This design was run with a modified .lib file in place of the original IHP SG13G2 PDK's. Gate delays, capacitances and power were changed (see the excerpt below), so these are not the results of the original IHP SG13G2. The PDK's .lef, .gds and wire RC files are unchanged.

## config.mk

```make
export PLATFORM = ihp-sg13g2
export DESIGN_NAME = systolic_feeder_flat
export DESIGN_NICKNAME = d
export VERILOG_FILES = /design/src/rtl/systolic_pkg.sv /design/src/rtl/systolic_feeder_if.sv /design/src/rtl/systolic_skew_lane.sv /design/src/rtl/systolic_feeder.sv /design/src/flat_wrapper.sv
export SDC_FILE = /design/constraint.sdc
export NUM_CORES = 1
export LEC_CHECK = 0
export BUFFER_PORTS_ARGS = -buffer_cell sg13g2_buf_2
export CORE_MARGIN = 20
export CORE_UTILIZATION = 30
export CTS_BUF_LIST = sg13g2_buf_4 sg13g2_buf_8
export CTS_CLUSTER_SIZE = 4
export DETAILED_ROUTE_END_ITERATION = 8
export GPL_TIMING_DRIVEN = 0
export LIB_FILES = /design/modified/sg13g2_stdcell_typ_1p20V_25C.lib
export PLACE_DENSITY_LB_ADDON = 0.3
export SLEW_MARGIN = 40
export SYNTH_ARGS = -nofsm -noshare
export SYNTH_HDL_FRONTEND = slang
export SYNTH_SLANG_ARGS = --single-unit
```

## constraint.sdc

```tcl
create_clock -name clk -period 3.9 [get_ports clk]
set_input_delay 0.195 -clock clk [delete_from_list [all_inputs] [get_ports clk]]
set_output_delay 0.195 -clock clk [all_outputs]
set_load 0.005 [all_outputs]
```

## src/rtl/systolic_pkg.sv

```systemverilog
// Shared types and sizing helpers for the systolic operand feeder and its skew lanes.
package systolic_pkg;

   localparam int DEF_DATA_WIDTH = 8;
   localparam int DEF_N          = 4;

   localparam logic LD_SEL_A = 1'b0;
   localparam logic LD_SEL_B = 1'b1;

   typedef enum logic [2:0] {
      IDLE,
      CLEAR,
      STREAM,
      DRAIN,
      DONE
   } feeder_state_t;

   function automatic int stream_len(input int n);
      return 2 * n - 1;
   endfunction

   function automatic int drain_len(input int n);
      return n - 1;
   endfunction

   // Step counter must reach 3N-3 without wrapping.
   function automatic int step_width(input int n);
      return $clog2(3 * n);
   endfunction

endpackage

```

## src/rtl/systolic_feeder_if.sv

```systemverilog
// Tile load channel into the systolic feeder: one A row or one B column per beat.
interface systolic_feeder_if
   import systolic_pkg::*;
#(
   parameter int DATA_WIDTH = DEF_DATA_WIDTH,
   parameter int N          = DEF_N
);
   // A beat transfers on a rising clk edge where ld_valid && ld_ready; the
   // master holds sel/idx/data stable while ld_valid is high and ld_ready is low.
   logic                    ld_valid;
   logic                    ld_ready;
   logic                    ld_sel;
   logic [$clog2(N)-1:0]    ld_idx;
   logic [N*DATA_WIDTH-1:0] ld_data;

   modport master (output ld_valid, output ld_sel, output ld_idx, output ld_data,
                   input  ld_ready);
   modport slave  (input  ld_valid, input  ld_sel, input  ld_idx, input  ld_data,
                   output ld_ready);
endinterface

```

## src/rtl/systolic_skew_lane.sv

```systemverilog
// One skew lane: picks element (t - idx) of a buffered vector, or 0 outside the diagonal window.
module systolic_skew_lane #(
   parameter int DATA_WIDTH = 8,
   parameter int N          = 4,
   parameter int TW         = 4,
   parameter int IW         = $clog2(N)
)(
   input  logic [IW-1:0]           idx,
   input  logic [TW-1:0]           t,
   input  logic [N*DATA_WIDTH-1:0] vec,
   output logic [DATA_WIDTH-1:0]   sel
);

   logic [DATA_WIDTH-1:0] elem [N];
   logic [TW-1:0]         k;

   for (genvar e = 0; e < N; e++) begin : g_elem
      assign elem[e] = vec[e*DATA_WIDTH +: DATA_WIDTH];
   end

   always_comb begin
      sel = '0;
      k   = t - TW'(idx);
      if ((t >= TW'(idx)) && (k < TW'(N))) sel = elem[k[IW-1:0]];
   end

endmodule

```

## src/rtl/systolic_feeder.sv

```systemverilog
// Buffers an N x N tile of A and B and streams them diagonally skewed into a PE grid.
// Optional SYSTOLIC_FEEDER_ACCUM_EN adds an accumulate input that skips the PE clear.
module systolic_feeder
   import systolic_pkg::*;
#(
   parameter int DATA_WIDTH = DEF_DATA_WIDTH,
   parameter int N          = DEF_N
)(
   input  logic                    clk,
   input  logic                    reset,
   systolic_feeder_if.slave        ld,
   input  logic                    start,
`ifdef SYSTOLIC_FEEDER_ACCUM_EN
   input  logic                    accumulate,
`endif
   output logic                    busy,
   output logic                    done,
   output logic                    array_clr,
   output logic [N*DATA_WIDTH-1:0] a_feed,
   output logic [N*DATA_WIDTH-1:0] b_feed,
   output feeder_state_t           state_dbg
);

   localparam int TW = step_width(N);
   localparam int IW = $clog2(N);
   localparam logic [TW-1:0] T_STREAM_END = TW'(stream_len(N) - 1);
   localparam logic [TW-1:0] T_DRAIN_END  = TW'(stream_len(N) + drain_len(N) - 1);

   feeder_state_t           state, state_n;
   logic [TW-1:0]           t, t_n;
   logic [N*DATA_WIDTH-1:0] a_rows [N];
   logic [N*DATA_WIDTH-1:0] b_cols [N];
   logic [N*DATA_WIDTH-1:0] a_sel, b_sel;
   logic                    skip_clear;
   logic                    ld_fire;

`ifdef SYSTOLIC_FEEDER_ACCUM_EN
   assign skip_clear = accumulate;
`else
   assign skip_clear = 1'b0;
`endif

   assign ld.ld_ready = (state == IDLE);
   assign ld_fire     = ld.ld_valid && ld.ld_ready;
   assign busy        = (state != IDLE);
   assign done        = (state == DONE);
   assign array_clr   = (state == CLEAR);
   assign state_dbg   = state;

   always_ff @(posedge clk or negedge reset) begin
      if (!reset) begin
         for (int r = 0; r < N; r++) begin
            a_rows[r] <= '0;
            b_cols[r] <= '0;
         end
      end else if (ld_fire && (int'(ld.ld_idx) < N)) begin
         if (ld.ld_sel == LD_SEL_A) a_rows[ld.ld_idx] <= ld.ld_data;
         else                       b_cols[ld.ld_idx] <= ld.ld_data;
      end
   end

   always_comb begin
      state_n = state;
      t_n     = t;
      unique case (state)
         IDLE: begin
            t_n = '0;
            if (start) state_n = skip_clear ? STREAM : CLEAR;
         end
         CLEAR: begin
            t_n     = '0;
            state_n = STREAM;
         end
         STREAM: begin
            t_n = t + 1'b1;
            if (t == T_STREAM_END) state_n = DRAIN;
         end
         DRAIN: begin
            t_n = t + 1'b1;
            if (t == T_DRAIN_END) state_n = DONE;
         end
         DONE: begin
            t_n     = '0;
            state_n = IDLE;
         end
         default: begin
            t_n     = '0;
            state_n = IDLE;
         end
      endcase
   end

   // Lanes look at the next step so the feed registers hold the value for the current t.
   for (genvar i = 0; i < N; i++) begin : g_lane
      systolic_skew_lane #(.DATA_WIDTH(DATA_WIDTH), .N(N), .TW(TW), .IW(IW)) u_a_lane (
         .idx (IW'(i)),
         .t   (t_n),
         .vec (a_rows[i]),
         .sel (a_sel[i*DATA_WIDTH +: DATA_WIDTH])
      );
      systolic_skew_lane #(.DATA_WIDTH(DATA_WIDTH), .N(N), .TW(TW), .IW(IW)) u_b_lane (
         .idx (IW'(i)),
         .t   (t_n),
         .vec (b_cols[i]),
         .sel (b_sel[i*DATA_WIDTH +: DATA_WIDTH])
      );
   end

   always_ff @(posedge clk or negedge reset) begin
      if (!reset) begin
         state  <= IDLE;
         t      <= '0;
         a_feed <= '0;
         b_feed <= '0;
      end else begin
         state  <= state_n;
         t      <= t_n;
         a_feed <= (state_n == STREAM) ? a_sel : '0;
         b_feed <= (state_n == STREAM) ? b_sel : '0;
      end
   end

endmodule

```

## src/flat_wrapper.sv

```systemverilog
// flat-port wrapper written by rule: the top's interface ports become plain ports
module systolic_feeder_flat import systolic_pkg::*;
#(
   parameter int DATA_WIDTH = DEF_DATA_WIDTH,
   parameter int N          = DEF_N
)
  (clk, reset, start, busy, done, array_clr, a_feed, b_feed, state_dbg, ld_ld_valid, ld_ld_sel, ld_ld_idx, ld_ld_data, ld_ld_ready);
  systolic_feeder_if #(.DATA_WIDTH(DATA_WIDTH), .N(N)) ld_i ();
  input  logic clk;
  input  logic reset;
  input  logic start;
  output logic busy;
  output logic done;
  output logic array_clr;
  output logic [N*DATA_WIDTH-1:0] a_feed;
  output logic [N*DATA_WIDTH-1:0] b_feed;
  output feeder_state_t state_dbg;
  input wire logic [$bits(ld_i.ld_valid)-1:0] ld_ld_valid;
  input wire logic [$bits(ld_i.ld_sel)-1:0] ld_ld_sel;
  input wire logic [$bits(ld_i.ld_idx)-1:0] ld_ld_idx;
  input wire logic [$bits(ld_i.ld_data)-1:0] ld_ld_data;
  output wire logic [$bits(ld_i.ld_ready)-1:0] ld_ld_ready;
  assign ld_i.ld_valid = ld_ld_valid;
  assign ld_i.ld_sel = ld_ld_sel;
  assign ld_i.ld_idx = ld_ld_idx;
  assign ld_i.ld_data = ld_ld_data;
  assign ld_ld_ready = ld_i.ld_ready;
  systolic_feeder #(.DATA_WIDTH(DATA_WIDTH), .N(N)) u_core (.clk(clk), .reset(reset), .ld(ld_i), .start(start), .busy(busy), .done(done), .array_clr(array_clr), .a_feed(a_feed), .b_feed(b_feed), .state_dbg(state_dbg));
endmodule
```

## ihp-sg13g2_excerpts/config.mk

```make
# Some lines of ihp-sg13g2/config.mk
# The design's config.mk overrides what is set with ?=.
export DONT_USE_CELLS += \
sg13g2_lgcp_1 \
sg13g2_sighold \
sg13g2_slgcp_1 \
sg13g2_dfrbp_2
export CORE_MARGIN ?= 17.5
export PLACE_DENSITY ?= 0.65
export MIN_ROUTING_LAYER    ?= Metal2
export MAX_ROUTING_LAYER    ?= Metal5
```

## ihp-sg13g2_excerpts/tech.lef

```lef
# Some lines of ihp-sg13g2/lef/sg13g2_tech.lef
LAYER Metal1
  TYPE ROUTING ;
  DIRECTION HORIZONTAL ;
  PITCH 0.42 ;
  WIDTH 0.16 ;
END Metal1
LAYER Metal2
  TYPE ROUTING ;
  DIRECTION VERTICAL ;
  PITCH 0.48 ;
  WIDTH 0.20 ;
END Metal2
LAYER Metal3
  TYPE ROUTING ;
  DIRECTION HORIZONTAL ;
  PITCH 0.42 ;
  WIDTH 0.20 ;
END Metal3
LAYER Metal4
  TYPE ROUTING ;
  DIRECTION VERTICAL ;
  PITCH 0.48 ;
  WIDTH 0.20 ;
END Metal4
LAYER Metal5
  TYPE ROUTING ;
  DIRECTION HORIZONTAL ;
  PITCH 0.42 ;
  WIDTH 0.20 ;
END Metal5
# Some lines of ihp-sg13g2/lef/sg13g2_stdcell.lef
SITE CoreSite
  CLASS CORE ;
  SIZE 0.48 BY 3.78 ;
END CoreSite
```

## ihp-sg13g2_excerpts/setRC.tcl

```tcl
# Some lines of ihp-sg13g2/setRC.tcl
# kohm/um and pF/um, for estimates until the routed wires are extracted.
set_layer_rc -layer Metal2 -resistance 2.53519E-03 -capacitance 1.69121E-04
set_layer_rc -layer Metal3 -resistance 1.54329E-03 -capacitance 1.82832E-04
set_layer_rc -layer Metal4 -resistance 6.31424E-04 -capacitance 1.66454E-04
set_layer_rc -layer Metal5 -resistance 6.84051E-04 -capacitance 8.57431E-05
set_wire_rc -signal -resistance 2.07259E-03 -capacitance 1.73072E-04
set_wire_rc -clock -resistance 2.48603E-03 -capacitance 1.44812E-04
```

## ihp-sg13g2_excerpts/modified/cells.lib

```liberty
/* Modified .lib (not the original IHP SG13G2 values) */
/* An excerpt, not the whole library; the values are the modified ones that the flow read. It holds,
   for a selection of cell families, the type with the most instances after synthesis of run 1. It
   also covers part of the worst setup path after synthesis of run 1. Some of that path's arcs have
   their delay table, with only the index points near the path's slews and loads. Of an arc's
   conditions, only those that set its delay on the path are kept. Further tables are examples, with
   their first few index points only. Other cells, attributes and tables are omitted. */
/* /design/modified/sg13g2_stdcell_typ_1p20V_25C.lib (modified) */
library (sg13g2_stdcell_typ_1p20V_25C) {
  delay_model : table_lookup;
  capacitive_load_unit (1,pf);
  leakage_power_unit : "1pW";
  time_unit : "1ns";
  voltage_unit : "1V";
  nom_voltage : 1.2;
  power_lut_template (POWER_7x7ds1) {
    variable_1 : input_transition_time;
    variable_2 : total_output_net_capacitance;
  }
  lu_table_template (TIMING_DELAY_7x7ds1) {
    variable_1 : input_net_transition;
    variable_2 : total_output_net_capacitance;
  }
  power_lut_template (passive_POWER_7x1ds1) {
    variable_1 : input_transition_time;
  }
  cell (sg13g2_a22oi_1) {
    area : 10.8486;
    cell_leakage_power : 76.3758;
    pin (Y) {
      direction : "output";
      function : "!((A1*A2)+(B1*B2))";
      timing () {
        related_pin : "A1";
        timing_sense : negative_unate;
        timing_type : combinational;
        cell_rise (TIMING_DELAY_7x7ds1) {
          index_1 ("0.0186, 0.0966");
          index_2 ("0.001, 0.0234, 0.039");
          values ( \
            "0.089765, 0.308013, 0.45773", \
            "0.136166, 0.363301, 0.513637" \
          );
        }
      }
    }
    pin (A1) {
      direction : "input";
      capacitance : 0.00279325;
      rise_capacitance : 0.00277251;
      fall_capacitance : 0.00281399;
    }
    pin (A2) {
      direction : "input";
      capacitance : 0.00278612;
      rise_capacitance : 0.00283235;
      fall_capacitance : 0.0027399;
    }
    pin (B1) {
      direction : "input";
      capacitance : 0.00273408;
      rise_capacitance : 0.00285754;
      fall_capacitance : 0.00261063;
    }
    pin (B2) {
      direction : "input";
      capacitance : 0.00271385;
      rise_capacitance : 0.00277091;
      fall_capacitance : 0.0026568;
    }
  }
  cell (sg13g2_and2_1) {
    area : 9.072;
    cell_leakage_power : 90.8226;
    pin (X) {
      direction : "output";
      function : "(A*B)";
      timing () {
        related_pin : "A";
        timing_sense : positive_unate;
        timing_type : combinational;
        cell_rise (TIMING_DELAY_7x7ds1) {
          index_1 ("0.0186, 0.0966");
          index_2 ("0.001, 0.0234, 0.039");
          values ( \
            "0.114695, 0.233692, 0.309298", \
            "0.170383, 0.291064, 0.366539" \
          );
        }
      }
    }
    pin (A) {
      direction : "input";
      capacitance : 0.00302565;
      rise_capacitance : 0.0030278;
      fall_capacitance : 0.00302348;
    }
    pin (B) {
      direction : "input";
      capacitance : 0.00301798;
      rise_capacitance : 0.0030815;
      fall_capacitance : 0.00295446;
    }
  }
  cell (sg13g2_buf_1) {
    area : 7.2576;
    cell_leakage_power : 55.1585;
    pin (X) {
      direction : "output";
      function : "A";
    }
    pin (A) {
      direction : "input";
      capacitance : 0.00230866;
      rise_capacitance : 0.00233858;
      fall_capacitance : 0.00227873;
    }
  }
  cell (sg13g2_buf_16) {
    area : 45.36;
    pin (X) {
      direction : "output";
      function : "A";
      timing () {
        related_pin : "A";
        timing_sense : positive_unate;
        timing_type : combinational;
        cell_fall (TIMING_DELAY_7x7ds1) {
          index_1 ("0.0186, 0.0966, 0.174");
          index_2 ("0.001, 0.3744");
          values ( \
            "0.0732226, 0.15029", \
            "0.116182, 0.19475", \
            "0.144705, 0.225642" \
          );
        }
      }
    }
    pin (A) {
      direction : "input";
      capacitance : 0.0173909;
      rise_capacitance : 0.0176825;
      fall_capacitance : 0.0170993;
    }
  }
  cell (sg13g2_buf_8) {
    area : 23.5872;
    pin (X) {
      direction : "output";
      function : "A";
      timing () {
        related_pin : "A";
        timing_sense : positive_unate;
        timing_type : combinational;
        cell_rise (TIMING_DELAY_7x7ds1) {
          index_1 ("0.0966, 0.174, 0.3294");
          index_2 ("0.001, 0.1872");
          values ( \
            "0.108667, 0.194526", \
            "0.1372, 0.225337", \
            "0.178459, 0.271773" \
          );
        }
      }
    }
    pin (A) {
      direction : "input";
      capacitance : 0.0087371;
      rise_capacitance : 0.00888303;
      fall_capacitance : 0.00859117;
    }
  }
  cell (sg13g2_dfrbpq_1) {
    area : 48.9888;
    cell_leakage_power : 219.522;
    pin (Q) {
      direction : "output";
      function : "IQ";
      timing () {
        related_pin : "CLK";
        timing_sense : non_unate;
        timing_type : rising_edge;
        cell_fall (TIMING_DELAY_7x7ds1) {
          index_1 ("0.0186, 0.0966, 0.174");
          index_2 ("0.001, 0.0234");
          values ( \
            "0.205199, 0.278127", \
            "0.255219, 0.328314", \
            "0.288845, 0.361902" \
          );
        }
      }
    }
    pin (CLK) {
      direction : "input";
      capacitance : 0.00360058;
      rise_capacitance : 0.00386016;
      fall_capacitance : 0.00329775;
      internal_power () {
        rise_power (passive_POWER_7x1ds1) {
          index_1 ("0.0186, 0.0966, 0.174");
          values ( \
            "0.0124829, 0.0120464, 0.0120762" \
          );
        }
      }
    }
    pin (D) {
      direction : "input";
      capacitance : 0.00184551;
      rise_capacitance : 0.00183239;
      fall_capacitance : 0.00185864;
    }
    pin (RESET_B) {
      direction : "input";
      capacitance : 0.00661266;
      rise_capacitance : 0.00662557;
      fall_capacitance : 0.00660189;
    }
    ff (IQ,IQN) {
      clear : "RESET_B'";
      clocked_on : "CLK";
      next_state : "D";
    }
  }
  cell (sg13g2_inv_1) {
    area : 5.4432;
    cell_leakage_power : 32.1316;
    pin (Y) {
      direction : "output";
      function : "!(A)";
      timing () {
        related_pin : "A";
        timing_sense : negative_unate;
        timing_type : combinational;
        cell_rise (TIMING_DELAY_7x7ds1) {
          index_1 ("0.0186, 0.0966");
          index_2 ("0.001, 0.0234, 0.039");
          values ( \
            "0.0372221, 0.153663, 0.231928", \
            "0.0720985, 0.230556, 0.311939" \
          );
        }
      }
    }
    pin (A) {
      direction : "input";
      capacitance : 0.00321154;
      rise_capacitance : 0.0032695;
      fall_capacitance : 0.0031536;
    }
  }
  cell (sg13g2_mux2_1) {
    area : 18.144;
    cell_leakage_power : 115.779;
    pin (X) {
      direction : "output";
      function : "(!S*A0)+(S*A1)";
      timing () {
        related_pin : "S";
        timing_sense : negative_unate;
        timing_type : combinational;
        when : "(A0 * !A1)";
        cell_fall (TIMING_DELAY_7x7ds1) {
          index_1 ("0.0186, 0.0966");
          index_2 ("0.001, 0.0234");
          values ( \
            "0.237018, 0.35001", \
            "0.294106, 0.406975" \
          );
        }
      }
      internal_power () {
        related_pin : "S";
        rise_power (POWER_7x7ds1) {
          index_1 ("0.0186, 0.0966, 0.174");
          index_2 ("0.001, 0.0234, 0.039");
          values ( \
            "0.0100752, 0.0104977, 0.0105282", \
            "0.00997383, 0.0103749, 0.0104397", \
            "0.0099392, 0.0102617, 0.01033" \
          );
        }
      }
    }
    pin (A0) {
      direction : "input";
      capacitance : 0.00314202;
      rise_capacitance : 0.00319;
      fall_capacitance : 0.00309403;
    }
    pin (A1) {
      direction : "input";
      capacitance : 0.00325961;
      rise_capacitance : 0.0033074;
      fall_capacitance : 0.00321182;
    }
    pin (S) {
      direction : "input";
      capacitance : 0.00570685;
      rise_capacitance : 0.00575915;
      fall_capacitance : 0.00565455;
    }
  }
  cell (sg13g2_nand2b_1) {
    area : 9.072;
    cell_leakage_power : 87.4602;
    pin (Y) {
      direction : "output";
      function : "!(!A_N*B)";
      internal_power () {
        related_pin : "B";
        rise_power (POWER_7x7ds1) {
          index_1 ("0.0186, 0.0966");
          index_2 ("0.001, 0.0234, 0.039");
          values ( \
            "0.00220005, 0.00236493, 0.00233672", \
            "0.00204426, 0.00222289, 0.00224891" \
          );
        }
      }
    }
    pin (A_N) {
      direction : "input";
      capacitance : 0.00230945;
      rise_capacitance : 0.00234026;
      fall_capacitance : 0.00227863;
    }
    pin (B) {
      direction : "input";
      capacitance : 0.00311613;
      rise_capacitance : 0.00323802;
      fall_capacitance : 0.00299425;
    }
  }
  cell (sg13g2_nand4_1) {
    area : 10.8864;
    pin (Y) {
      direction : "output";
      function : "!(A*B*C*D)";
      timing () {
        related_pin : "D";
        timing_sense : negative_unate;
        timing_type : combinational;
        cell_fall (TIMING_DELAY_7x7ds1) {
          index_1 ("0.0186, 0.0966, 0.174");
          index_2 ("0.001, 0.0234, 0.039");
          values ( \
            "0.118628, 0.373073, 0.548318", \
            "0.155575, 0.414679, 0.59044", \
            "0.180895, 0.448213, 0.624744" \
          );
        }
      }
    }
    pin (A) {
      direction : "input";
      capacitance : 0.00295716;
      rise_capacitance : 0.00298954;
      fall_capacitance : 0.00292477;
    }
    pin (B) {
      direction : "input";
      capacitance : 0.00310065;
      rise_capacitance : 0.00320019;
      fall_capacitance : 0.0030011;
    }
    pin (C) {
      direction : "input";
      capacitance : 0.00311994;
      rise_capacitance : 0.00323257;
      fall_capacitance : 0.00300731;
    }
    pin (D) {
      direction : "input";
      capacitance : 0.00308932;
      rise_capacitance : 0.00321491;
      fall_capacitance : 0.00296374;
    }
  }
  cell (sg13g2_nor2_2) {
    area : 10.8864;
    pin (Y) {
      direction : "output";
      function : "!(A+B)";
      timing () {
        related_pin : "A";
        timing_sense : negative_unate;
        timing_type : combinational;
        cell_rise (TIMING_DELAY_7x7ds1) {
          index_1 ("0.0186, 0.0966");
          index_2 ("0.001, 0.0234, 0.039");
          values ( \
            "0.0413643, 0.111513, 0.159138", \
            "0.0658645, 0.143743, 0.192204" \
          );
        }
      }
    }
    pin (A) {
      direction : "input";
      capacitance : 0.00748628;
      rise_capacitance : 0.0074273;
      fall_capacitance : 0.00754526;
    }
    pin (B) {
      direction : "input";
      capacitance : 0.00722957;
      rise_capacitance : 0.00741894;
      fall_capacitance : 0.00704019;
    }
  }
  cell (sg13g2_nor2b_1) {
    area : 9.072;
    cell_leakage_power : 69.0367;
    pin (Y) {
      direction : "output";
      function : "!(A+!B_N)";
    }
    pin (A) {
      direction : "input";
      capacitance : 0.00377129;
      rise_capacitance : 0.00386662;
      fall_capacitance : 0.00367596;
    }
    pin (B_N) {
      direction : "input";
      capacitance : 0.00292305;
      rise_capacitance : 0.00296201;
      fall_capacitance : 0.0028841;
    }
  }
  cell (sg13g2_nor3_2) {
    area : 16.3296;
    pin (Y) {
      direction : "output";
      function : "!(A+B+C)";
      timing () {
        related_pin : "C";
        timing_sense : negative_unate;
        timing_type : combinational;
        cell_rise (TIMING_DELAY_7x7ds1) {
          index_1 ("0.174, 0.3294, 0.6408");
          index_2 ("0.001, 0.0468, 0.078");
          values ( \
            "0.0879807, 0.32912, 0.473908", \
            "0.108557, 0.391448, 0.540629", \
            "0.138293, 0.493403, 0.663257" \
          );
        }
      }
    }
    pin (A) {
      direction : "input";
      capacitance : 0.00743;
      rise_capacitance : 0.00734514;
      fall_capacitance : 0.00751486;
    }
    pin (B) {
      direction : "input";
      capacitance : 0.00741982;
      rise_capacitance : 0.00741769;
      fall_capacitance : 0.00742194;
    }
    pin (C) {
      direction : "input";
      capacitance : 0.00718769;
      rise_capacitance : 0.00740866;
      fall_capacitance : 0.0069667;
    }
  }
  cell (sg13g2_o21ai_1) {
    area : 9.072;
    cell_leakage_power : 45.5904;
    pin (Y) {
      direction : "output";
      function : "!((A1+A2)*B1)";
      timing () {
        related_pin : "A1";
        timing_sense : negative_unate;
        timing_type : combinational;
        cell_rise (TIMING_DELAY_7x7ds1) {
          index_1 ("0.0186, 0.0966, 0.174");
          index_2 ("0.001, 0.0234");
          values ( \
            "0.124325, 0.415946", \
            "0.177348, 0.47622", \
            "0.211824, 0.527803" \
          );
        }
      }
    }
    pin (A1) {
      direction : "input";
      capacitance : 0.00441673;
      rise_capacitance : 0.00453808;
      fall_capacitance : 0.00429539;
    }
    pin (A2) {
      direction : "input";
      capacitance : 0.00437619;
      rise_capacitance : 0.00462108;
      fall_capacitance : 0.00413129;
    }
    pin (B1) {
      direction : "input";
      capacitance : 0.00420462;
      rise_capacitance : 0.0043225;
      fall_capacitance : 0.00408673;
    }
  }
  cell (sg13g2_or2_1) {
    area : 9.072;
    cell_leakage_power : 43.6601;
    pin (X) {
      direction : "output";
      function : "(A+B)";
      timing () {
        related_pin : "A";
        timing_sense : positive_unate;
        timing_type : combinational;
        cell_rise (TIMING_DELAY_7x7ds1) {
          index_1 ("0.0186, 0.0966");
          index_2 ("0.001, 0.0234, 0.039");
          values ( \
            "0.0862411, 0.187182, 0.253634", \
            "0.143102, 0.244843, 0.311376" \
          );
        }
      }
    }
    pin (A) {
      direction : "input";
      capacitance : 0.00303656;
      rise_capacitance : 0.00302494;
      fall_capacitance : 0.00304817;
    }
    pin (B) {
      direction : "input";
      capacitance : 0.00282546;
      rise_capacitance : 0.00288922;
      fall_capacitance : 0.00276168;
    }
  }
  cell (sg13g2_xnor2_1) {
    area : 14.5152;
    cell_leakage_power : 118.808;
    pin (Y) {
      direction : "output";
      function : "!(A^B)";
      timing () {
        related_pin : "A";
        timing_sense : non_unate;
        timing_type : combinational;
        cell_rise (TIMING_DELAY_7x7ds1) {
          index_1 ("0.0186, 0.0966");
          index_2 ("0.001, 0.0234, 0.039");
          values ( \
            "0.0728908, 0.249796, 0.370305", \
            "0.109797, 0.292901, 0.413898" \
          );
        }
      }
    }
    pin (A) {
      direction : "input";
      capacitance : 0.0069148;
      rise_capacitance : 0.00695563;
      fall_capacitance : 0.00687398;
    }
    pin (B) {
      direction : "input";
      capacitance : 0.00625862;
      rise_capacitance : 0.00628482;
      fall_capacitance : 0.00623242;
    }
  }
}
```

# results with the modified .lib
# [After elaboration in Yosys (flattened, before gate mapping)]
# Cells that the tools add are included.
[op_classes] order_cmp=14 muxes=43 n_eq_ne=7 reduce_logical=11 addsub=4 bitwise=6
[op_table] cell="$bwmux 128" n=2
[op_table] cell="$mux 8" n=24
[op_table] cell="$bmux 8 s2" n=8
[op_table] cell="$mux 32" n=3
[op_table] cell="$demux 32 s2" n=1
[op_table] cell="$lt 4x3->1 const B" n=4
[op_table] cell="$ge 3x3->1 const B" n=5
[op_table] cell="$not 2->3" n=5
[op_table] cell="$pmux 3 s4" n=1
[op_table] cell="$eq 3x2->1 const B" n=3
[op_table] cell="$mux 3" n=3
[op_table] cell="$ge 4x1->1 const B" n=2
[op_table] cell="$ge 4x2->1 const B" n=2
[op_table] cell="$sub 4x2->4 const B" n=2
[op_table] cell="$logic_and 1x1->1" n=6
[op_table] cell="$add 4x1->4 const B" n=1
[op_table] cell="$eq 4x3->1 const B" n=1
[op_table] cell="$eq 4x4->1 const B" n=1
[op_table] cell="$mux 4" n=1
[op_table] cell="$reduce_and 2->1" n=2
[op_table] cell="$sub 4x1->4 const B" n=1
[op_table] cell="$eq 3x1->1 const B" n=1
[op_table] cell="$eq 3x3->1 const B" n=1
[op_table] cell="$logic_not 3->1" n=1
[op_table] cell="other kinds (4)" n=4
[word_totals] reg_bits=327 output_inout_bits=71 input_bits=39

# [Longest topological paths before layout]
# Gate-level depths: netlist of run 1.
[logic_depth] word_depth=10 ltp_mapped=8 ltp_nobuf=4

# [Hierarchy]
# A second synthesis of run 1 with hierarchy kept.
[hier_totals] hier_cells=1204 hier_area_um2=28336.7
[by_module_without_submodules] module="systolic_feeder" cells_each=772 instances=1 seq_area_each_um2=16019.3 area_each_um2=22910.4
[by_module_without_submodules] module="systolic_skew_lane" cells_each=54 instances=8 seq_area_each_um2=0.0 area_each_um2=678.3

# [Least setup slack after synthesis of run 1]
# Ideal clock, no wire load.
[synth_path] path_type="register to register" start="register u_core.state[2] (netlist: u_core.state_dbg[2])" end="register u_core.a_rows[100] in the netlist's numbering" stages_incl_launch_ff=8 period_less_slack_ps=1768 arrival_ps=1594 path_slack_ps=2132 n_path_buf=3 cell_sequence="dfrbpq_1 > buf_16 > nor2_2 > nand4_1 > nor3_2 > buf_8 > buf_16 > mux2_1"
[synth_between] elab_chain_len=3
[synth_lines] element="start: declaration" line_no="systolic_feeder.sv:29" source="feeder_state_t state, state_n;"
[synth_lines] element="start signal: assignment" line_no="systolic_feeder.sv:116" source="state <= state_n;"
[synth_lines] element="$logic_not 3->1" line_no="systolic_feeder.sv:43" source="assign ld.ld_ready = (state == IDLE);"
[synth_lines] element="$logic_and 1x1->1" line_no="systolic_feeder.sv:44" source="assign ld_fire = ld.ld_valid && ld.ld_ready;"
[synth_lines] element="$reduce_and 2->1 (no source line)"
[synth_lines] element="end signal: indexed assignment" line_no="systolic_feeder.sv:57" source="if (ld.ld_sel == LD_SEL_A) a_rows[ld.ld_idx] <= ld.ld_data;"
[synth_lines] element="end: declaration" line_no="systolic_feeder.sv:31" source="logic [N*DATA_WIDTH-1:0] a_rows [N];"
# Every way passes these cells.
# A chain may end at the register's enable or synchronous reset.

# [Final worst setup path of run 1]
[layout_path] start="register u_core.t[1]" end="register u_core.b_feed[25]"
[layout_between] elab_chain_len=9 word_cells_on_any_way=18 classes_between="2 x add/sub; 2 x order compare; 3 x eq/ne; 9 x mux; 1 x bitwise; 1 x reduce/logical"
[layout_lines] element="start: declaration" line_no="systolic_feeder.sv:30" source="logic [TW-1:0] t, t_n;"
[layout_lines] element="start signal: assignment" line_no="systolic_feeder.sv:117" source="t <= t_n;"
[layout_lines] element="$add 4x1->4" line_no="systolic_feeder.sv:75, systolic_feeder.sv:79"
[layout_lines] element="$mux 4"
[layout_lines] element="$sub 4x2->4" line_no="systolic_skew_lane.sv:23" source="k = t - TW'(idx);"
[layout_lines] element="$not 2->3 (not written as such)" line_no="systolic_skew_lane.sv:24" source="if ((t >= TW'(idx)) && (k < TW'(N))) sel = elem[k[IW-1:0]];"
[layout_lines] element="$bmux 8 s2" line_no="systolic_skew_lane.sv:24"
[layout_lines] element="$mux 8 (not written as such) (2 in a row)" line_no="systolic_skew_lane.sv:24"
[layout_lines] element="$mux 8" line_no="systolic_skew_lane.sv:24"
[layout_lines] element="$mux 32 (*)" line_no="systolic_feeder.sv:119" source="b_feed <= (state_n == STREAM) ? b_sel : '0;"
[layout_lines] element="end signal: assignment" line_no="systolic_feeder.sv:119"
[layout_lines] element="end: declaration" line_no="systolic_feeder.sv:20" source="output logic [N*DATA_WIDTH-1:0] b_feed,"
# Mark *: on every way between the ends. The rest lies on a longest branch, timed or not. The select of a mux whose other input is x is not followed.

# [Cells and area after synthesis of run 1, for the excerpt's cell types]
[synth_cell_usage] lib_cell="dfrbpq_1" n=327 area_um2=16019.3
[synth_cell_usage] lib_cell="mux2_1" n=257 area_um2=4663.0
[synth_cell_usage] lib_cell="nand2b_1" n=82 area_um2=743.9
[synth_cell_usage] lib_cell="o21ai_1" n=80 area_um2=725.8
[synth_cell_usage] lib_cell="buf_1" n=61 area_um2=442.7
[synth_cell_usage] lib_cell="a22oi_1" n=48 area_um2=520.7
[synth_cell_usage] lib_cell="inv_1" n=37 area_um2=201.4
[synth_cell_usage] lib_cell="nor2b_1" n=36 area_um2=326.6
[synth_cell_usage] lib_cell="and2_1" n=21 area_um2=190.5
[synth_cell_usage] lib_cell="or2_1" n=16 area_um2=145.2
[synth_cell_usage] lib_cell="buf_16" n=14 area_um2=635.0
[synth_cell_usage] lib_cell="buf_8" n=6 area_um2=141.5
[synth_cell_usage] lib_cell="nor3_2" n=4 area_um2=65.3
[synth_cell_usage] lib_cell="xnor2_1" n=3 area_um2=43.5
[synth_cell_usage] lib_cell="nand4_1" n=1 area_um2=10.9
[synth_cell_usage] lib_cell="nor2_2" n=1 area_um2=10.9
[synth_cell_usage] lib_cell="types not in the excerpt (20)" n=172 area_um2=2349.6
[synth_cell_usage] lib_cell="all cells" n=1166 area_um2=27236.0

# [Worst setup path after synthesis of run 1, arc by arc]
# Ideal clock, no wire load.
[synth_path_start] path_type="register to register" launch_clock_arrival_ns=0.0000
[synth_path_arcs] lib_cell="dfrbpq_1" pins="CLK -> Q" edges="rise -> fall" input_slew_ns=0.0000 load_pF=0.0221 arc_delay_ns=0.2619
[synth_path_arcs] lib_cell="buf_16" pins="A -> X" edges="fall -> fall" input_slew_ns=0.0997 load_pF=0.0289 arc_delay_ns=0.1232
[synth_path_arcs] lib_cell="nor2_2" pins="A -> Y" edges="fall -> rise" input_slew_ns=0.0280 load_pF=0.0093 arc_delay_ns=0.0708
[synth_path_arcs] lib_cell="nand4_1" pins="D -> Y" edges="rise -> fall" input_slew_ns=0.0608 load_pF=0.0279 arc_delay_ns=0.4458
[synth_path_arcs] lib_cell="nor3_2" pins="C -> Y" edges="fall -> rise" input_slew_ns=0.4722 load_pF=0.0089 arc_delay_ns=0.1766
[synth_path_arcs] lib_cell="buf_8" pins="A -> X" edges="rise -> rise" input_slew_ns=0.1595 load_pF=0.0646 arc_delay_ns=0.1618
[synth_path_arcs] lib_cell="buf_16" pins="A -> X" edges="rise -> rise" input_slew_ns=0.0585 load_pF=0.0576 arc_delay_ns=0.1004
[synth_path_arcs] lib_cell="mux2_1" pins="S -> X" edges="rise -> fall" input_slew_ns=0.0347 load_pF=0.0019 arc_delay_ns=0.2531
[synth_path_end] arrival_ns=1.5936 required_ns=3.7252 path_slack_ns=2.1317

# results with the modified .lib
==> results.toml, run 1 <==
[critical_path]
crit_path_cell_trace = "buf_4 -> buf_2 -> buf_1 -> buf_2 -> buf_1 -> buf_2 -> buf_1 -> buf_2 -> buf_1 -> a221oi_1"
cpMaxStageDelayCell = "a221oi_1"
rr_worst_depth = 10
crit_type = "flop to flop"
cp.required_ns = 4.03
regToRegStartpoint = "u_core.t[1]"
r2r-end = "u_core.b_feed[25]"
cp-startpoint = "u_core.t[1]"
max_stage_delay_ns = 0.43
worstPathArrival_ns = 3.14
r2r_slack_ns = 0.90
critical_path_peak_fanout = 8
start_kind = "flop"
worstSetupEndpointType = "flop"

[placed_design]
io_buffer_count = 77
hpwl_um = 50100
place.gp.congestion = 0.490
dp.cells = 1377

[die]
die_h_um = 341
die_x_um = 341
core-area_sq_um = 89900
die_area_sq_um = 116000
pin_count = 110
taps = 0
start_util_pct = 30.3
row_count = 79

[flow_run]
max_cap_violations = 0

[sta]
finalMaxSlewViolations = 0
fin_skew_ns = 0.0105
max_freq_mhz = 333
finalCritPeriodShare_pct = 77.0
drv_fanout = 1
tns_ns = 0
min_period_ns = 3.00
worst_pin_slew_ns = 0.650
max_slew_margin_pct = 74.1
finalHoldViolations = 0
setup_violations = 0
rsz0062_at_grt = "false"

[grt]
grt_pass1_vias = 10987
grt_pass1_wl_um = 99000
grt_usage_pct = 7.86
grt-ovfl-total = 0
antenna_found_initial = 0
grt_start_max_net_pins = 17

[synthesis]
synth_cells = 1166
yosysTopAreaCell = "dfrbpq_1"
yosys_warnings = 1
synth_most_common_cell = "dfrbpq_1"
synth_fp_nets = 1205
synth_top_area_share_pct = 58.8
post_synth_and_or_nand_nor_area_fraction_pct = 9.03
synth_comb_area_leader = "multiplexers"
ys_seq_area_share_pct = 58.8
synthTopCellsByArea = "dfrbpq_1 (59%), mux2_1 (17%), nand2b_1 (2.7%), o21ai_1 (2.7%), buf_16 (2.3%)"
avgSynthCellArea_sq_um = 23.4
ys.flop_type = "dfrbpq_1"
yosys-top-cells-count = "dfrbpq_1 (327), mux2_1 (257), nand2b_1 (82)"
synthMuxAreaShare_pct = 19.4
synth-compound-area-share_pct = 5.56
ys_ff_latch = 327
synthDistinctLibCells = 36
synth_xor_area_share_pct = 0.266
netlist_area_sq_um = 27200

[detailed_routing]
route.detailed.drc = 0
antenna_left = 0
drt_iter0_markers = 495
firstDrtPassIters = 5
num_vias = 10362
wl_per_cell_um = 47.4
viasPerCell = 6.95
routed_wl_um = 70700

[clocking]
cts_tree = "done"
htree_levels = 4
cts_resized = 0
clkTransAtPathRegs_ns = 0.03
cts_root_buf = "buf_8"
cts_hold_buffers = 0
postCtsSetupBuffers = 0
cts_made_buffers = 99
cts_sinks = 327
worstSkewPairLatency_ns = 0.42
clockBufferDepth = 3

[cells_and_area]
seq_area_sq_um = 16000
fillers = 5536
antenna_cells = 0
finalNonFillerCells = 1491
area.growth.synth_to_final_pct = 16.0
drive_above_1_share_pct = 17.6
nets = 1517
multiInputGateArea_sq_um = 9320

[outcome]
violations = "max-fanout violations"
status = "finished, violations left"

[pwr]
ir_worst_vdd_v = 0.00381
p_leak_nw = 1550
power.density_nw_per_um2 = 458

[hold_path]
whs_path_depth = 3
holdCritStartpoint = "start"
hold_path_end = "u_core.state_dbg[0]"
hold_path_class = "primary input to flop"
==> sequential cells by signal (all words and copies together) (netlist names) <==
signal and cells:
u_core.b_cols 128, u_core.t 4, u_core.a_rows 128, u_core.b_feed 32, u_core.a_feed 32, u_core.state_dbg 3
==> cell families after synthesis <==
family | Yosys count
AO/OA/AOI/OAI | 147
XOR/XNOR | 5
buffers and inverters | 161
flip-flops | 327
multiplexers | 273
AND/OR/NAND/NOR | 253
==> placed cells by master, fill, tap and decap left out, drive strengths merged <==
master	instances
and3	16
a221oi	16
nand3	5
nand3b	2
or2	16
xor2	2
mux4	16
nand2b	82
dfrbpq	327
or3	1
mux2	257
and2	22
and4	17
xnor2	3
a21oi	1
a21o	2
o21ai	80
nand4	1
nor2b	36
a22oi	48
nor2	27
inv	38
nor3	24
nor4	2
nand2	2
buf	448
==> critical path, delay by kind of cell, from the launching register on <==
kind | cells | cell delay, ns
flip-flops | 1 | 0.23
AO/OA/AOI/OAI | 1 | 0.43
buffers and inverters | 9 | 2.02
==> worst max-delay path by stage <==
| stage | depth (start not counted) | end |
|---|---|---|
| 2_1_floorplan | 7 | u_core.a_rows[100] |
| 3_3_place_gp | 1 | u_core.b_cols[117] |
| 3_5_place_dp | 11 | u_core.b_feed[15] |
| 4_1_cts | 11 | u_core.b_feed[15] |
| 5_1_grt | 10 | u_core.b_feed[25] |
| 6_report | 10 | u_core.b_feed[25] |
==> layer usage <==
metal | share of wire [%] | vias up | GRT usage [%] | wire [um]
Metal2 | 49 | 5116 | 18.0 | 34900
Metal1 | - | 5017 | - | -
Metal3 | 48 | 225 | 13.7 | 34100
Metal4 | 2.4 | 4 | 0.174 | 1670
Metal5 | 0.025 | - | 0 | 18
==> area by class of cell <==
type                            count  share of cell area, %
Sequential cell                   327                   50.7
Clock buffer                      114                   8.48
Timing Repair Buffer              211                   5.29
Buffer                            123                   5.34
Inverter                           38                  0.672
Multi-Input combinational cell    678                   29.5
==> through the flow <==
step	hold WS (ns)	worst slack, ns	cell area, sq um	power [mW]	util, %
after floorplan	0.324	2.13	27200	9.85	-
after global placement	0.467	-2.67	27900	11.0	31.1
after global routing	0.157	0.690	31600	15.0	35.1
final	0.181	0.897	31600	14.5	35.1
after detailed placement	0.470	0.942	28900	11.1	32.2
after CTS	0.152	0.927	31600	14.5	35.1
==> power by group <==
part	internal, mW	total [mW]	switching (mW)
Combinational	1.79	3.61	1.82
Sequential	7.07	7.48	0.409
Clock	2.18	3.39	1.21
Total	11.0	14.5	3.44
Power figures use the tool's default switching activity.
==> inputs of run 2 (changes only) <==
- clock period: 3.9 -> 3.1 ns (I/O delays scaled with it)
# results with the modified .lib
==> run 2 against run 1 <==
The run still ends with max-fanout violations unresolved; worst hold slack worse by 0.038 ns; final cell count did not move; critical path depth up 1; worst setup slack worse by 0.69 ns; clock skew barely moved; die area unchanged; clock power is 26% higher; sequential share of layout area hardly changed; critical endpoint is now u_core.a_feed[30]; largest cell class unchanged.
==> results.toml, run 2 (synthesis results as in run 1) <==
[placed_design]
io_buffer_count = 77
pre_cts_ws_ns = 0.142
dp.cells = 1377
hpwl_um = 50100
place.gp.congestion = 0.490
place_area_sq_um = 28900

[sta]
setup_ws_ns = 0.203
fin_skew_ns = 0.0104
rsz0062_at_grt = "false"
drv_fanout = 1
worst_pin_slew_ns = 0.649
hold-worst-slack_ns = 0.143
min_period_ns = 2.90
finalCritPeriodShare_pct = 93.5
finalHoldViolations = 0
setup_violations = 0
finalMaxSlewViolations = 0
max_freq_mhz = 345
max_slew_margin_pct = 74.1

[pwr]
power.density_nw_per_um2 = 577
ir_worst_vdd_v = 0.00481
fin_total_pwr_mw = 18.2
p_leak_nw = 1550

[critical_path]
regToRegStartpoint = "u_core.t[1]"
cp.required_ns = 3.20
max_stage_delay_ns = 0.44
cpMaxStageDelayCell = "a221oi_1"
start_kind = "flop"
crit_type = "flop to flop"
path_buf_inv = 9
rr_worst_depth = 11
r2r_slack_ns = 0.20
worstSetupEndpointType = "flop"
crit_path_cell_trace = "buf_4 -> buf_2 -> buf_1 -> buf_2 -> buf_1 -> buf_2 -> buf_1 -> nor2_2 -> buf_2 -> buf_1 -> a221oi_1"
cp_top_family = "buffers and inverters"
critical_path_peak_fanout = 8
worst-path-stages = 11
r2r-end = "u_core.a_feed[30]"
worstPathArrival_ns = 3.00

[hold_path]
whs_path_depth = 3
hold_path_class = "primary input to flop"
hold_path_end = "u_core.state_dbg[0]"
holdCritStartpoint = "start"

[detailed_routing]
dr_wl_metal4_um = 1780
antenna_left = 0
viasPerCell = 6.93
num_vias = 10335
firstDrtPassIters = 5
metal2_length_um = 34700
dr_wl_metal3_um = 34100
route.detailed.drc = 0
wl_per_cell_um = 47.4
routed_wl_um = 70600
drt_iter0_markers = 498

[die]
start_util_pct = 30.3
die_h_um = 341
taps = 0
core-area_sq_um = 89900
die_area_sq_um = 116000
pin_count = 110
row_count = 79
die_x_um = 341

[grt]
grt_usage_pct = 7.86
grt-ovfl-total = 0
grt_pass1_vias = 10987
grt_pass1_wl_um = 99000
antenna_found_initial = 0
grt_start_max_net_pins = 17

[clocking]
cts_resized = 0
cts_sinks = 327
cts_hold_buffers = 0
clockBufferDepth = 3
postCtsSetupBuffers = 0
htree_levels = 4
cts_root_buf = "buf_8"
worstSkewPairLatency_ns = 0.42
clkTransAtPathRegs_ns = 0.03
cts_made_buffers = 99
cts_tree = "done"

[cells_and_area]
area.growth.synth_to_final_pct = 16.0
top_regs = "u_core.a_rows (128), u_core.b_cols (128)"
nets = 1517
drive_above_1_share_pct = 17.7
antenna_cells = 0
final_area_sq_um = 31600
finalNonFillerCells = 1491
final_cell_mix = "dfrbpq_1 (327), mux2_1 (257), buf_1 (194), buf_8 (119), buf_2 (104)"
final_common_cell = "dfrbpq_1"

[outcome]
violations = "max-fanout violations"
status = "finished, violations left"

[flow_run]
max_cap_violations = 0
run 2: worst max path at each step:
stage	from	end	slack (ns)
2_1_floorplan	u_core.state_dbg[2]	u_core.a_rows[100]	1.33
3_3_place_gp	reset	u_core.b_cols[117]	-3.43
3_5_place_dp	u_core.t[1]	u_core.b_feed[15]	0.14
4_1_cts	u_core.t[1]	u_core.b_feed[15]	0.13
5_1_grt	u_core.t[0]	u_core.a_feed[18]	0.05
6_report	u_core.t[1]	u_core.a_feed[30]	0.20
run 2: stage by stage:
stage | utilization [%] | setup TNS (ns)
after floorplan | - | 0
after detailed placement | 32.2 | 0
after CTS | 35.1 | 0
final | 35.2 | 0
after global routing | 35.2 | 0
after global placement | 31.1 | -1063.15
run 2: worst reg2reg max path, stage by stage (launching register included):
cell,delay [ns]
dfrbpq_1,0.23
buf_4,0.13
buf_2,0.10
buf_1,0.20
buf_2,0.17
buf_1,0.26
buf_2,0.21
buf_1,0.28
nor2_2,0.21
buf_2,0.15
buf_1,0.18
a221oi_1,0.44
run 2: power breakdown:
group	total, mW	switching, mW	internal (mW)
clock	4.27	1.52	2.75
combinational	4.54	2.29	2.25
sequential	9.41	0.513	8.90
total	18.2	4.33	13.9
run 2: final cells by class:
cell class              count  area [sq um]
plain buffers             123          1690
clock buffers             114          2680
fillers                  5536         58300
inverters                  38           212
multi-input cells         678          9320
flip-flops and latches    327         16000
repair buffers            211          1670
run 2: routing by layer:
metal	global-route usage [%]	part of all wire [%]	vias to the layer above
Metal1	-	-	5015
Metal3	13.7	48	219
Metal2	18.0	49	5101
Metal4	0.174	2.5	0
Metal5	0	0	-
